$ cat config.mk
export PLATFORM = ihp-sg13g2
export DESIGN_NAME = sid_cmd_sequencer
export DESIGN_NICKNAME = d
export VERILOG_FILES = /design/src/rtl/sid_pkg.sv /design/src/rtl/sync_fifo.sv /design/src/rtl/sid_cmd_sequencer.sv
export SDC_FILE = /design/constraint.sdc
export NUM_CORES = 2
export LEC_CHECK = 0
export BUFFER_PORTS_ARGS = -buffer_cell sg13g2_buf_2
export CAP_MARGIN = 20
export CORE_MARGIN = 20
export CORE_UTILIZATION = 50
export DETAILED_ROUTE_END_ITERATION = 16
export PLACE_DENSITY = 0.81
export SLEW_MARGIN = 25
export SYNTH_ARGS = -nofsm -noshare
export SYNTH_HDL_FRONTEND = slang
export SYNTH_SLANG_ARGS = --single-unit
export TNS_END_PERCENT = 30
$ cat constraint.sdc
create_clock -name SYS_CLK -period 1.4 [get_ports SYS_CLK]
set_input_delay 0.07 -clock SYS_CLK [delete_from_list [all_inputs] [get_ports SYS_CLK]]
set_output_delay 0.07 -clock SYS_CLK [all_outputs]
set_load 0.02 [all_outputs]
$ cat src/rtl/sid_pkg.sv
// sid_pkg: command entry format and state encodings shared by the SID command sequencer.
package sid_pkg;
  localparam logic [7:0] CMD_DELAY = 8'h80;
  localparam logic [7:0] CMD_FLUSH = 8'hFF;
  typedef enum logic {CMD_WR = 1'b0, CMD_DLY = 1'b1} cmd_kind_e;
  typedef struct packed {
    cmd_kind_e   kind;
    logic [4:0]  addr;
    logic [15:0] value;
  } sid_cmd_t;
  typedef enum logic [1:0] {P_CMD, P_DATA, P_DLO, P_DHI} p_state_e;
  typedef enum logic [1:0] {X_IDLE, X_FETCH, X_WR, X_DLY} x_state_e;
endpackage

$ cat src/rtl/sync_fifo.sv
// sync_fifo: single-clock FIFO with registered level, flush, and registered read data (no fall-through).
module sync_fifo #(
  parameter int WIDTH = 22,
  parameter int DEPTH = 64,
  localparam int AW = $clog2(DEPTH),
  localparam int LW = AW + 1
) (
  input  logic             clk_i,
  input  logic             n_reset_i,
  input  logic             flush_i,
  input  logic             push_i,
  input  logic [WIDTH-1:0] din_i,
  input  logic             pop_i,
  output logic [WIDTH-1:0] dout_o,
  output logic [LW-1:0]    level_o,
  output logic             full_o,
  output logic             empty_o
);
  logic [WIDTH-1:0] mem_q [DEPTH];
  logic [AW-1:0]    wr_q, rd_q;
  logic [LW-1:0]    level_q;
  logic [WIDTH-1:0] dout_q;
  logic             push_ok, pop_ok;
  assign full_o  = level_q == LW'(DEPTH);
  assign empty_o = level_q == '0;
  assign push_ok = push_i & ~full_o;
  assign pop_ok  = pop_i & ~empty_o;
  assign level_o = level_q;
  assign dout_o  = dout_q;
  always_ff @(posedge clk_i or negedge n_reset_i) begin
    if (!n_reset_i) begin
      wr_q    <= '0;
      rd_q    <= '0;
      level_q <= '0;
      dout_q  <= '0;
    end else if (flush_i) begin
      wr_q    <= '0;
      rd_q    <= '0;
      level_q <= '0;
    end else begin
      if (push_ok) wr_q <= wr_q + 1'b1;
      if (pop_ok) begin
        rd_q   <= rd_q + 1'b1;
        dout_q <= mem_q[rd_q];
      end
      level_q <= level_q + LW'(push_ok) - LW'(pop_ok);
    end
  end
  always_ff @(posedge clk_i) begin
    if (push_ok && !flush_i) mem_q[wr_q] <= din_i;
  end
endmodule

$ cat src/rtl/sid_cmd_sequencer.sv
// sid_cmd_sequencer: parses host bytes into SID writes/delays, queues them, and replays them paced by clk_en.
module sid_cmd_sequencer
  import sid_pkg::*;
#(
  parameter int          FIFO_DEPTH = 64,
  parameter int          RTS_MARGIN = 8,
  parameter logic [7:0]  ADDR_MAX   = 8'h1F,
  localparam int         LW = $clog2(FIFO_DEPTH) + 1
) (
  input  logic          SYS_CLK,
  input  logic          n_reset,
  input  logic          clk_en,
  input  logic [7:0]    in_tdata,
  input  logic          in_tvalid,
  output logic          in_tready,
  output logic [7:0]    sid_addr,
  output logic [7:0]    sid_data,
  output logic          sid_n_cs,
  output logic          rts,
  output logic [LW-1:0] fifo_level,
  output logic          overflow,
  output logic          busy
);
  p_state_e   p_q;
  x_state_e   x_q;
  logic [4:0] reg_q;
  logic [7:0] lo_q, addr_q, data_q;
  logic [15:0] cnt_q;
  logic       ovf_q, rts_q;
  logic       push, pop, flush, full, empty, wr_now;
  sid_cmd_t   push_cmd, head;
  assign push  = in_tvalid & (p_q == P_DATA | p_q == P_DHI);
  assign flush = in_tvalid & p_q == P_CMD & in_tdata == CMD_FLUSH;
  assign pop   = x_q == X_IDLE & ~empty & ~flush;
  always_comb begin
    push_cmd.kind  = p_q == P_DHI ? CMD_DLY : CMD_WR;
    push_cmd.addr  = p_q == P_DHI ? 5'd0 : reg_q;
    push_cmd.value = p_q == P_DHI ? {in_tdata, lo_q} : {8'h00, in_tdata};
  end
  sync_fifo #(.WIDTH($bits(sid_cmd_t)), .DEPTH(FIFO_DEPTH)) u_fifo (
    .clk_i     (SYS_CLK),
    .n_reset_i (n_reset),
    .flush_i   (flush),
    .push_i    (push),
    .din_i     (push_cmd),
    .pop_i     (pop),
    .dout_o    (head),
    .level_o   (fifo_level),
    .full_o    (full),
    .empty_o   (empty)
  );
  always_ff @(posedge SYS_CLK or negedge n_reset) begin
    if (!n_reset) begin
      p_q   <= P_CMD;
      reg_q <= '0;
      lo_q  <= '0;
    end else if (in_tvalid) begin
      case (p_q)
        P_CMD: begin
          if (in_tdata <= ADDR_MAX) begin
            reg_q <= in_tdata[4:0];
            p_q   <= P_DATA;
          end else if (in_tdata == CMD_DELAY) p_q <= P_DLO;
        end
        P_DATA: p_q <= P_CMD;
        P_DLO: begin
          lo_q <= in_tdata;
          p_q  <= P_DHI;
        end
        P_DHI: p_q <= P_CMD;
      endcase
    end
  end
  // The strobe is combinational so chip select lines up with the clk_en cycle itself.
  assign wr_now = x_q == X_WR & clk_en;
  always_ff @(posedge SYS_CLK or negedge n_reset) begin
    if (!n_reset) begin
      x_q    <= X_IDLE;
      cnt_q  <= '0;
      addr_q <= '0;
      data_q <= '0;
    end else begin
      if (wr_now) begin
        addr_q <= {3'b000, head.addr};
        data_q <= head.value[7:0];
      end
      if (flush) x_q <= X_IDLE;
      else begin
        case (x_q)
          X_IDLE: if (!empty) x_q <= X_FETCH;
          X_FETCH: begin
            x_q   <= head.kind == CMD_DLY ? X_DLY : X_WR;
            cnt_q <= head.value;
          end
          X_WR: if (clk_en) x_q <= X_IDLE;
          X_DLY: begin
            if (clk_en) begin
              x_q   <= cnt_q == '0 ? X_IDLE : X_DLY;
              cnt_q <= cnt_q - 1'b1;
            end
          end
        endcase
      end
    end
  end
  always_ff @(posedge SYS_CLK or negedge n_reset) begin
    if (!n_reset) begin
      ovf_q <= 1'b0;
      rts_q <= 1'b1;
    end else begin
      ovf_q <= ovf_q | (push & full);
      rts_q <= (LW'(FIFO_DEPTH) - fifo_level) >= LW'(RTS_MARGIN);
    end
  end
  assign in_tready = 1'b1;
  assign sid_n_cs  = ~wr_now;
  assign sid_addr  = wr_now ? {3'b000, head.addr} : addr_q;
  assign sid_data  = wr_now ? head.value[7:0] : data_q;
  assign rts       = rts_q;
  assign overflow  = ovf_q;
  assign busy      = x_q != X_IDLE | fifo_level != '0;
endmodule

==> impl_metrics.yaml <==
global_routing:
  grt_overflow: 0
  globalRouteTotalUtil: 0.150
  grt_max_degree: 17
  grt_first_pass_wirelength_mm: 531
  grt_pass1_vias: 60500
  antenna_found_initial: 0
route:
  drc_errors: 0
  vias: 71200
  ant_nets: 0
  drtIter0Drc: 10400
  via_per_inst: 7.90
  post_drt_wl_per_cell_um: 50.3
  routed_wl_mm: 454
  drtPass1Iterations: 5
floorplanning:
  initial_utilization: 0.505
  rows: 135
  die_w_um: 555
  pin_count: 40
  well_tap_count: 0
  core_um2: 263000
  die_height_um: 555
  dieArea_um2: 308000
logic_synthesis:
  ys_warn_count: 1
  ys_seq_elements: 1500
  synth_ff_type: "dfrbpq_1"
  netlist_area_um2: 133000
  yosys.area_share.xor_xnor: 0.00186
  syn_inst: 6331
  synth_top_area_share: 0.554
  yosys.area_share.simple: 0.109
  synth_top_area_cell: "dfrbpq_1"
  synthDistinctLibCells: 42
  synthMuxAreaShare: 0.118
  syn_area_per_cell_um2: 21.0
  synth_comb_area_leader: "compound AO/OA/AOI/OAI gates"
  yosysSeqAreaShare: 0.554
  synth_compound_area_frac: 0.120
  ys_top_cells_by_area: "dfrbpq_1, o21ai_1, mux4_1, nand2_1, buf_8"
layout:
  fill_cells: 9335
  syn2layout_area_growth_pct: 33.1
  num_antenna_cells: 0
  fin_nets: 9024
  layout-drive-gt1-share: 0.245
clock_tree:
  cts_buffer_depth: 4
  cts_root_buf: "buf_16"
  cts_tree: "done"
  cts_max_level: 5
  cts_buffers: 237
  clock-sinks: 1500
  clkTransAtPathRegs_ns: 0.03
  clk-insertion-delay-late_ns: 0.46
min_path:
  min_path_type: "in2reg"
  hold_path_end: "x_q[0]$_DFFE_PN0P_"
  hold_depth: 4
  min_from: "clk_en"
power_and_ir_drop:
  ir_drop_v: 0.0380
  cellPowerDensity_nw_per_um2: 825
  p_leak_nw: 7410
  total_power_mw: 146
timing:
  min_period_ns: 1.99
  rsz0062_at_grt: "yes"
  fmax_mhz: 503
  worst_pin_slew_ns: 0.478
  post-route-worst-setup-slack_ns: -0.589
  drv_fanout: 1
  fin_skew_ns: 0.0314
  drv_slew: 0
  slew_headroom: 0.809
  fin_crit_sh: 1.42
  setup_viol: 1466
  final_hold_viol_count: 0
  hold_ws_ns: 0.253
critical_path:
  arrival_ns: 2.27
  timing.rr.start: "u_fifo.rd_q[2]$_DFFE_PN0P_"
  regToRegSetupSlack_ns: -0.59
  critical_path_class: "reg2reg"
  worstPathRequired_ns: 1.68
  endpoint_kind: "flip-flop"
  startpoint_type: "flip-flop"
  reg2regPathDepth: 12
  crit_fanout: 7
  r2r-end: "u_fifo.dout_o[0]$_DFFE_PN0P_"
placement:
  port_buffers: 38
  dp_hpwl_mm: 233
  gp_congestion: 0.530
status:
  violations: "max-fanout violations, negative setup slack"
  status: "finished with violations"
flow_run:
  max-cap-violations: 0
-- area by class of cell --
class                   instances  area, um^2  share of cell area
inverters                      35         214             0.00121
tie cells                    1409       10200              0.0579
flip-flops and latches       1500       73500               0.416
repair buffers               1757       33200               0.188
multi-input cells            4072       48500               0.275
clock inverters                 1        10.9           0.0000617
clock buffers                 241       10900              0.0619
-- sequential cells by signal (all words and copies together) (netlist names) --
signal and cells:
u_fifo.dout_o 22, lo_q 8, rts 1, x_q 2, cnt_q 16, u_fifo.wr_q 6, u_fifo.mem_q 1408, u_fifo.level_o 7
reg_q 5, data_q 8, p_q 2, overflow 1, u_fifo.rd_q 6, addr_q 8
-- synth_stat cells, types with 24 or more instances --
library cell and count:
inv_1 33, and2_1 73, nand2_1 1330, nand3_1 28, buf_16 58, a21oi_1 133
nand2b_1 41, buf_1 222, mux4_1 322, buf_2 90, mux2_1 184, buf_4 76
buf_8 277, a221oi_1 39, a22oi_1 78, dfrbpq_1 1500, nor2_1 124, o21ai_1 1456
nor3_1 24, nand2_2 115
-- how the worst max path moves through the flow --
stage	from	end	slack, ns	cells past startpoint
global route	u_fifo.rd_q[2]$_DFFE_PN0P_	u_fifo.dout_o[13]$_DFFE_PN0P_	-0.63	12
CTS	u_fifo.rd_q[2]$_DFFE_PN0P_	u_fifo.dout_o[13]$_DFFE_PN0P_	-0.33	11
floorplan	u_fifo.level_o[1]$_DFF_PN0_	u_fifo.mem_q[20][15]$_DFFE_PP_	-0.13	12
detailed placement	u_fifo.rd_q[2]$_DFFE_PN0P_	u_fifo.dout_o[0]$_DFFE_PN0P_	-0.80	12
global placement	u_fifo.rd_q[2]$_DFFE_PN0P_	u_fifo.dout_o[0]$_DFFE_PN0P_	-0.50	11
finish	u_fifo.rd_q[2]$_DFFE_PN0P_	u_fifo.dout_o[0]$_DFFE_PN0P_	-0.59	12
-- stage by stage --
stage	util	instances	cell area, um^2	setup TNS, ns	setup WS [ns]
after floorplan	-	7739	144000	-55.10	-0.131
after global placement	0.584	8480	153000	-234.39	-0.497
after detailed placement	0.584	8484	153000	-303.15	-0.802
after CTS	0.651	8834	171000	-157.83	-0.330
after global routing	0.672	9015	177000	-373.69	-0.625
final	0.672	9015	177000	-337.95	-0.589
-- power breakdown --
part           internal [mW]  switching [mW]
clock network           25.1            14.6
logic                   21.9            19.4
registers               62.6            1.94
-- per-layer routing --
metal	vias to the layer above	share of wire	track usage	routed length, um
Metal1	27600	-	-	-
Metal2	34200	0.43	0.366	194000
Metal3	8996	0.37	0.218	166000
Metal4	506	0.20	0.0300	89900
Metal5	-	0.0098	0.00211	4450
-- placed cells by master, fill, tap and decap left out, types with 30 or more instances in the layout --
| cell | count |
|---|---|
| a21oi_1 | 104 |
| nor2_2 | 31 |
| mux2_1 | 169 |
| o21ai_1 | 1456 |
| buf_2 | 278 |
| buf_1 | 550 |
| nand2b_1 | 40 |
| a221oi_1 | 39 |
| and2_1 | 68 |
| a21oi_2 | 30 |
| nand2_2 | 602 |
| buf_4 | 134 |
| nor2_1 | 96 |
| tiehi | 1409 |
| a22oi_1 | 78 |
| or2_2 | 30 |
| nand2_1 | 843 |
| mux4_1 | 322 |
| buf_8 | 504 |
| dfrbpq_1 | 1485 |
| buf_16 | 519 |
| inv_1 | 30 |
-- repair_timing --
item | in CTS | in global routing
setup endpoints to repair | 1467 | 1449
endpoints found under the hold margin | 40 | 0
pin swaps | 93 | 137
setup buffers | 100 | 199
resized for setup | 591 | 483
hold buffers | 13 | 0
-- critical path: stages, from the launching register on --
cell      delay, ns
dfrbpq_2       0.22
buf_8          0.10
buf_8          0.08
buf_8          0.10
buf_4          0.14
buf_4          0.13
mux2_1         0.19
a21oi_1        0.13
o21ai_1        0.10
nor2_2         0.10
nor3_2         0.06
a221oi_1       0.29
a22oi_1        0.19
-- cell families (layout without fill, tap and decap cells) --
| group | after synthesis | after routing |
|---|---|---|
| other cells | 1 | 1409 |
| buf+inv | 758 | 2034 |
| mux | 506 | 506 |
| compound gates | 1716 | 1716 |
| flops | 1500 | 1500 |
| simple gates | 1833 | 1833 |
| xor+xnor | 17 | 17 |
No activity file was read; power rests on OpenSTA's default activity.
